<file path="config.mk">
export PLATFORM = ihp-sg13g2
export DESIGN_NAME = regfile_dump
export DESIGN_NICKNAME = d
export VERILOG_FILES = /design/src/rtl/regfile_dump.sv
export SDC_FILE = /design/constraint.sdc
export NUM_CORES = 1
export LEC_CHECK = 0
export ABC_AREA = 0
export BUFFER_PORTS_ARGS = -buffer_cell sg13g2_buf_2
export CAP_MARGIN = 30
export CORE_MARGIN = 20
export CORE_UTILIZATION = 35
export CTS_BUF_LIST = sg13g2_buf_2
export DETAILED_ROUTE_END_ITERATION = 6
export MAX_ROUTING_LAYER = Metal4
export RECOVER_POWER = 50
export SLEW_MARGIN = 20
export SYNTH_ARGS = -nofsm -noshare
export SYNTH_HDL_FRONTEND = slang
export SYNTH_SLANG_ARGS = --single-unit
</file>
<file path="constraint.sdc">
create_clock -name CLK -period 0.9 [get_ports CLK]
set_input_delay 0.135 -clock CLK [delete_from_list [all_inputs] [get_ports CLK]]
set_output_delay 0.135 -clock CLK [all_outputs]
set_load 0.05 [all_outputs]
</file>
<file path="src/rtl/regfile_dump.sv">
// Walks a register file read port from index 0 to RFILE_SIZE-1 and streams each
// value out over a valid/ready channel, one word per FETCH/SEND pair.
module regfile_dump #(
  parameter int RFILE_SIZE = 32,
  parameter int WORD_W     = 32
) (
  input  logic              CLK,
  input  logic              RST,
  input  logic              start,
  input  logic              abort,
  output logic              busy,
  output logic              done,
  output logic [4:0]        rsel,
  input  logic [WORD_W-1:0] rdat,
  output logic              dump_valid,
  input  logic              dump_ready,
  output logic [WORD_W-1:0] dump_data,
  output logic [4:0]        dump_idx,
  output logic              dump_last
);

  localparam int IDX_W = (RFILE_SIZE > 1) ? $clog2(RFILE_SIZE) : 1;
  localparam logic [IDX_W-1:0] LAST_IDX = IDX_W'(RFILE_SIZE - 1);

  typedef enum logic [1:0] {
    IDLE  = 2'd0,
    FETCH = 2'd1,
    SEND  = 2'd2,
    DONE  = 2'd3
  } state_t;

  state_t             state_reg, state_next;
  logic [IDX_W-1:0]   idx_reg, idx_next;
  logic [WORD_W-1:0]  data_reg;
  logic [IDX_W-1:0]   didx_reg;
  logic               last_reg;
  logic               fetch_en;

  always_ff @(posedge CLK) begin
    if (RST) begin
      state_reg <= IDLE;
      idx_reg   <= '0;
    end else begin
      state_reg <= state_next;
      idx_reg   <= idx_next;
    end
  end

  // The word is frozen here, so later register-file writes cannot disturb it.
  always_ff @(posedge CLK) begin
    if (RST) begin
      data_reg <= '0;
      didx_reg <= '0;
      last_reg <= 1'b0;
    end else if (fetch_en) begin
      data_reg <= rdat;
      didx_reg <= idx_reg;
      last_reg <= (idx_reg == LAST_IDX);
    end
  end

  always_comb begin
    state_next = state_reg;
    idx_next   = idx_reg;
    busy       = (state_reg != IDLE);
    done       = 1'b0;
    dump_valid = 1'b0;
    rsel       = '0;
    fetch_en   = 1'b0;
    case (state_reg)
      IDLE: begin
        if (start) begin
          state_next = FETCH;
          idx_next   = '0;
        end
      end
      FETCH: begin
        rsel = 5'(idx_reg);
        if (abort) begin
          state_next = IDLE;
          idx_next   = '0;
        end else begin
          fetch_en   = 1'b1;
          state_next = SEND;
        end
      end
      SEND: begin
        dump_valid = 1'b1;
        // Abort outranks a handshake arriving in the same cycle.
        if (abort) begin
          state_next = IDLE;
          idx_next   = '0;
        end else if (dump_ready) begin
          if (idx_reg == LAST_IDX) begin
            state_next = DONE;
          end else begin
            state_next = FETCH;
            idx_next   = idx_reg + 1'b1;
          end
        end
      end
      DONE: begin
        done       = ~abort;
        state_next = IDLE;
        idx_next   = '0;
      end
      default: begin
        state_next = IDLE;
        idx_next   = '0;
      end
    endcase
  end

  assign dump_data = data_reg;
  assign dump_idx  = 5'(didx_reg);
  assign dump_last = last_reg;

endmodule

</file>
Word-level counts from Yosys, hierarchy flattened
Cells that the tools add are included.
Word-level totals
  bits in registers: 45
  output and inout bits: 46
  input port bits: 37
Operators by class
  multiplexer cells: 17
  $add $sub $neg: 1
  bitwise operators: 1
  reductions and logical operators: 4
  eq/ne operators: 8
Operator list (count)
  $mux 5: 6
  $pmux 5 s4: 1
  $mux 2: 5
  $pmux 2 s4: 1
  $ne 3x3->1 const B: 2
  $add 5x1->5 const B: 1
  $eq 5x5->1 const B: 1
  $eq 2x2->1 const B: 2
  $mux 1: 4
  $ne 2x2->1 const B: 2
  $reduce_and 4->1: 1
  $eq 2x1->1 const B: 1
  $logic_not 2->1: 1
  $reduce_and 2->1: 1
  $reduce_bool 2->1: 1
  $not 1->1: 1

Longest topological paths before layout
Gate-level depths: netlist of the first run.
  depth in word-level cells: 5
  mapped depth: 7
  gate-level depth less buffers: 4

Worst setup path after synthesis of the first run
Ideal clock, no wire load.
  path type: register to register
  start: reg state_reg[0]
  end: reg didx_reg[1] (netlist: dump_idx[1])
  clock period less this slack: 0.987 ns
  slack: -0.087 ns
  cell stages (with the launch flop): 8
  arrival: 0.859 ns
  library setup time: 0.128 ns
  path through: dfrbpq_1 buf_16 nor2b_2 nor2b_2 buf_8 buf_16 nand2_2 a21oi_2
On the way
  longest elaborated chain between the ends: 2
RTL lines
  start: declaration: line 32  | state_t state_reg, state_next;
  start signal: assignment: line 44  | state_reg <= state_next;
  $eq 2x1->1: line 70  | case (state_reg)
  $mux 1: line 70
  end signal: assignment: line 57  | didx_reg <= idx_reg;
  end: declaration: line 35  | logic [IDX_W-1:0] didx_reg;
Every way passes these cells.
A chain may end at the register's enable or synchronous reset.

Worst setup path after layout of the first run
  start: reg state_reg[0]
  end: out rsel[4]
On the way
  longest elaborated chain between the ends: 2
RTL lines
  $eq 2x1->1: line 70
  $mux 5: line 70
  end: declaration: line 13  | output logic [4:0] rsel,
Every way passes these cells.

==> results.yml, run 1 <==
critical_path:
  start_kind: "register"
  endpoint_kind: "output port"
  crit_type: "reg -> out"
  required_ps: 760
  r2r_slack_ps: -80
  worstPathArrival_ps: 870
  reg2reg_to: "dump_data[16]"
  r2r-start: "state_reg[0]"
  crit_fanout: 3
  r2r_cells: 7
route:
  drc_errors: 0
  wl_per_cell_um: 22.4
  ant_nets: 0
  wirelength_mm: 9.23
  detail_route.vias_per_cell: 4.84
  dr.pass1.iters: 4
  wl_metal3_mm: 4.24
  wl_metal2_mm: 4.85
  vias: 1990
  wl_metal4_um: 141
  dr.first_iter.drc_count: 80
timing:
  slew_headroom: 0.906
  tightest_slew_ps: 235
  rsz0062_at_grt: "yes"
  finalSetupViolCount: 52
  fin_crit_sh: 1.11
  final.setup_skew_ps: 9.23
  fmax_mhz: 999
  drv_fanout: 0
  finalCriticalPeriod_ps: 1000
  postLayoutSetupSlackWorst_ps: -101
  finalHoldViolations: 0
  final_max_slew_viol_count: 0
synth:
  yosys_warnings: 1
  yosysMostFrequentCell: "nand2_1"
  synth_comb_area_leader: "simple AND/OR/NAND/NOR gates"
  synth_top_area_frac: 0.521
  synth_compound_area_frac: 0.154
  synth_xor_area_frac: 0
  synth-seq-cells: 45
  yosysTopAreaCell: "dfrbpq_1"
  seq_area_frac_synth: 0.521
  avgSynthCellArea_sq_um: 18.3
  ys_top_cells_by_count: "nand2_1 (50), dfrbpq_1 (45), a21oi_2 (30), nand2_2 (30), a21oi_1 (15)"
  muxShareOfSynthArea: 0.00472
  synth_area_sq_mm: 0.00423
  synth_flop_cell: "dfrbpq_1"
  synthCells: 231
  yosys.area_share.simple: 0.239
  synthTopCellsByArea: "dfrbpq_1 (52%), a21oi_2 (10%), nand2_1 (8.6%)"
  synth_cell_types: 29
floorplanning:
  rows: 28
  fp.dieH_um: 150
  start_util: 0.365
  taps: 0
  io_pins: 83
  coreArea_sq_mm: 0.0116
  die-area_sq_mm: 0.0225
  dieWidth_um: 150
global_routing:
  grt_max_degree: 9
  grt_pass1_wl_mm: 13.4
  gr-total-overflow: 0
  grtUsageTotal: 0.0757
  antenna_found_initial: 0
  grt_pass1_vias: 2109
worst_hold_path:
  hp-class: "in -> reg"
  hold_depth: 3
  min_delay_worst_endpoint: "dump_data[3]"
  worstHoldStart: "rdat[3]"
power_and_ir_drop:
  p_leak_uw: 0.374
  ir_worst_vdd_uv: 5200
  powerDensity_mw_per_mm2: 638
cts:
  cts_tree: "built"
  clk_latency_ps: 250
  cts.sinks: 45
  cts.clk_slew.worst_paths_ps: 70
  clockBufferDepth: 2
  cts_root_buf: "buf_2"
  cts_buffers: 9
  htree_levels: 3
finish:
  n_antenna_cell: 0
  syn2layout_area_growth_pct: 48.0
  largest_reg_flops: 32
  final-instance-count-excl-fill: 411
  drive_gt1_frac: 0.513
  multi_input_area_sq_mm: 0.00185
  fill_cells: 671
  ff_latch_area_sq_mm: 0.00221
  post-route-util: 0.541
  num-nets-final: 447
outcome:
  status: "finished with violations"
  violations: "negative setup slack"
place:
  dp.cells: 378
  io_buffer_count: 82
  gp_congestion: 0.633
  dp_hpwl_mm: 7.03
flow_run:
  drv_cap: 0
-- layout by cell type, fill, tap and decap left out, types with 2 or more instances in the layout --
cell type,count
buf_2,73
nand2_2,54
tiehi,45
dfrbpq_1,43
buf_1,42
a21oi_2,40
nand2_1,26
buf_8,20
and2_1,8
inv_1,6
dlygate4sd3_1,6
buf_16,6
a21oi_1,5
nor2b_2,4
nand4_1,4
o21ai_1,3
nor2_2,2
or2_2,2
nand2b_1,2
a221oi_1,2
nor3_2,2
buf_4,2
dfrbpq_2,2
-- area by class of cell --
class	count	share of cell area
clock buffers	9	0.0130
clock inverters	3	0.00261
inverters	4	0.00377
multi-input cells	165	0.295
flip-flops and latches	45	0.353
tie cells	45	0.0522
repair buffers	140	0.280
-- power by group --
part	switching, uW	internal (uW)	total (uW)
clock network	437	209	646
registers	19.7	2750	2770
logic	312	269	581
-- repair_timing --
| item | 4_1_cts | 5_1_grt |
|---|---|---|
| endpoints found under the hold margin | 0 | 6 |
| setup buffers | 6 | 9 |
| hold buffers | 0 | 6 |
| setup endpoints to repair | 45 | 52 |
| pin swaps | 11 | 16 |
| resized for setup | 41 | 40 |
-- how the worst max path moves through the flow --
stage / start / to / slack [ps] / depth (start not counted)
final: state_reg[0] / rsel[4] / -100 / 4
after global routing: state_reg[0] / rsel[2] / -200 / 4
after CTS: state_reg[0] / rsel[2] / -150 / 4
after detailed placement: state_reg[0] / dump_data[28] / -40 / 6
after global placement: abort / idx_reg[4] / -7 / 5
after floorplan: state_reg[0] / dump_idx[1] / -60 / 7
-- critical path, stage by stage (launching register included) --
cell      delay, ps
dfrbpq_2        200
nor2b_2         120
buf_2           100
and2_1          110
buf_8           100
-- metrics by stage --
step	cell area, sq um	hold WS [ps]	total power (uW)	setup WS, ps	TNS (ps)
floorplan	4550	239	3120	-59.2	-1520
global placement	5430	283	3270	-6.78	-6.78
detailed placement	5430	288	3280	-39.9	-352
CTS	5860	18.1	3970	-149	-3170
global route	6260	0.625	4140	-196	-6880
finish	6260	41.5	3990	-101	-3160
-- logic make-up after synthesis --
family	after synthesis
buf+inv	20
flops	45
compound gates	52
mux	1
other cells	1
simple gates	112
-- routing by layer --
layer,global-route usage,part of all wire
Metal2,0.131,0.53
Metal3,0.0913,0.46
Metal4,0,0.015
Metal5,-,0
Note: power is estimated with default switching activity, not from simulation.
==> run 2, diff against run 1 <==
--- a/config.mk
+++ b/config.mk
@@ -14,6 +14,7 @@
 export DETAILED_ROUTE_END_ITERATION = 6
 export MAX_ROUTING_LAYER = Metal4
 export RECOVER_POWER = 50
+export SKIP_LAST_GASP = 1
 export SLEW_MARGIN = 20
 export SYNTH_ARGS = -nofsm -noshare
 export SYNTH_HDL_FRONTEND = slang
==> run 2 against run 1 <==
Compared with the run above: the run still ends with negative setup slack unresolved; final area shrank 1.3%; critical path depth did not move; worst hold slack worse by 4.4 ps; clock power grew 0.8%; core utilization shrank 0.72 points.
==> results.yml, run 2 (synthesized netlist as in run 1, its figures left out) <==
outcome:
  status: "finished with violations"
  violations: "negative setup slack"
timing:
  final_max_slew_viol_count: 0
  postLayoutSetupSlackWorst_ps: -108
  final.setup_skew_ps: 8.34
  fmax_mhz: 993
  fin_crit_sh: 1.12
  finalCriticalPeriod_ps: 1010
  finalSetupViolCount: 51
  finalHoldViolations: 0
  slew_headroom: 0.906
  drv_fanout: 0
  tightest_slew_ps: 235
  rsz0062_at_grt: "yes"
route:
  wirelength_mm: 9.16
  wl_per_cell_um: 22.4
  detail_route.vias_per_cell: 4.84
  drc_errors: 0
  wl_metal2_mm: 4.84
  wl_metal3_mm: 4.27
  wl_metal4_um: 46
  dr.first_iter.drc_count: 66
  dr.pass1.iters: 4
  ant_nets: 0
  vias: 1974
power_and_ir_drop:
  powerDensity_mw_per_mm2: 645
  ir_worst_vdd_uv: 6150
  p_leak_uw: 0.377
finish:
  largest_reg_flops: 32
  layout.cells.most_common: "buf_2"
  n_antenna_cell: 0
  final-instance-count-excl-fill: 408
  num-nets-final: 444
  mostFrequentLayoutCells: "buf_2 (69), nand2_2 (47), tiehi (45), buf_1 (44), dfrbpq_1 (43)"
  post-route-util: 0.533
  syn2layout_area_growth_pct: 46.0
  drive_gt1_frac: 0.483
global_routing:
  antenna_found_initial: 0
  grt_pass1_vias: 2108
  grtUsageTotal: 0.0751
  gr-total-overflow: 0
  grt_pass1_wl_mm: 13.3
  grt_max_degree: 9
cts:
  clk_latency_ps: 260
  cts_buffers: 9
  cts.sinks: 45
  cts_tree: "built"
  clockBufferDepth: 2
  htree_levels: 3
  cts.clk_slew.worst_paths_ps: 70
  cts_root_buf: "buf_2"
critical_path:
  crit_fanout: 3
  required_ps: 760
  worstPathArrival_ps: 870
  slowest_stage: "dfrbpq_2"
  endpoint_kind: "output port"
  path_cells: "nor2b_2, buf_2, and2_2, buf_8"
  crit_path_max_incr_delay_ps: 200
  path_buf_inv: 2
  crit_type: "reg -> out"
  path_delay_family: "simple AND/OR/NAND/NOR gates"
  start_kind: "register"
flow_run:
  drv_cap: 0
place:
  io_buffer_count: 82
  dp.cells: 378
  gp_congestion: 0.633
  dp_hpwl_mm: 7.03
worst_hold_path:
  hp-class: "in -> reg"
floorplanning:
  taps: 0
  dieWidth_um: 150
  start_util: 0.365
  fp.dieH_um: 150
  coreArea_sq_mm: 0.0116
  rows: 28
  die-area_sq_mm: 0.0225
  io_pins: 83
run 2: worst paths after layout:
check / to / slack (ps) / cells past startpoint / start
max: rsel[2] / -110 / 4 / state_reg[0]
min: dump_data[7] / 40 / 3 / rdat[7]
max reg2reg: idx_reg[4] / -100 / 5 / state_reg[0]
min reg2reg: dump_idx[2] / 310 / 2 / dump_idx[2]
run 2: layout make-up:
class                      count  area, sq um
fill                         680         5410
clock buffer                   9         81.6
sequential                    45         2210
clock inverter                 3         16.3
timing repair buffer         137         1720
multi-input combinational    165         1800
inverter                       4         23.6
tie                           45          327
run 2: repair_timing:
| action | in CTS | in global routing |
|---|---|---|
| setup endpoints to repair | 45 | 52 |
| pin swaps | 9 | 14 |
| gates resized for setup | 39 | 32 |
| setup buffers | 6 | 7 |
| hold buffers | 0 | 5 |
| hold endpoints to repair | 0 | 5 |
run 2: report_power, final:
part,internal (uW),switching (uW)
Sequential,2750,18.8
Clock,209,442
Combinational,262,307
Total,3220,767
run 2: tightest hold or removal path: stages:
cell,delay [ps]
buf_2,60
nand2_2,30
a21oi_2,40
run 2: metrics by stage:
| step | TNS [ps] | setup slack (ps) | hold WS (ps) | total power, uW | cell area (sq um) |
|---|---|---|---|---|---|
| 6_report | -3250 | -108 | 37.2 | 3980 | 6180 |
| 5_1_grt | -6930 | -196 | 1.75 | 4130 | 6180 |
| 4_1_cts | -3190 | -149 | 18.1 | 3960 | 5850 |
| 3_5_place_dp | -352 | -39.9 | 288 | 3280 | 5430 |
| 3_3_place_gp | -6.78 | -6.78 | 283 | 3270 | 5430 |
| 2_1_floorplan | -1520 | -59.2 | 239 | 3120 | 4550 |
run 2: per-layer routing:
layer   GRT usage  share of wire  up-vias
Metal1          -              -     1101
Metal2      0.129           0.53      860
Metal3     0.0916           0.47       13
Metal4          0         0.0050        0
Metal5          -              0        -
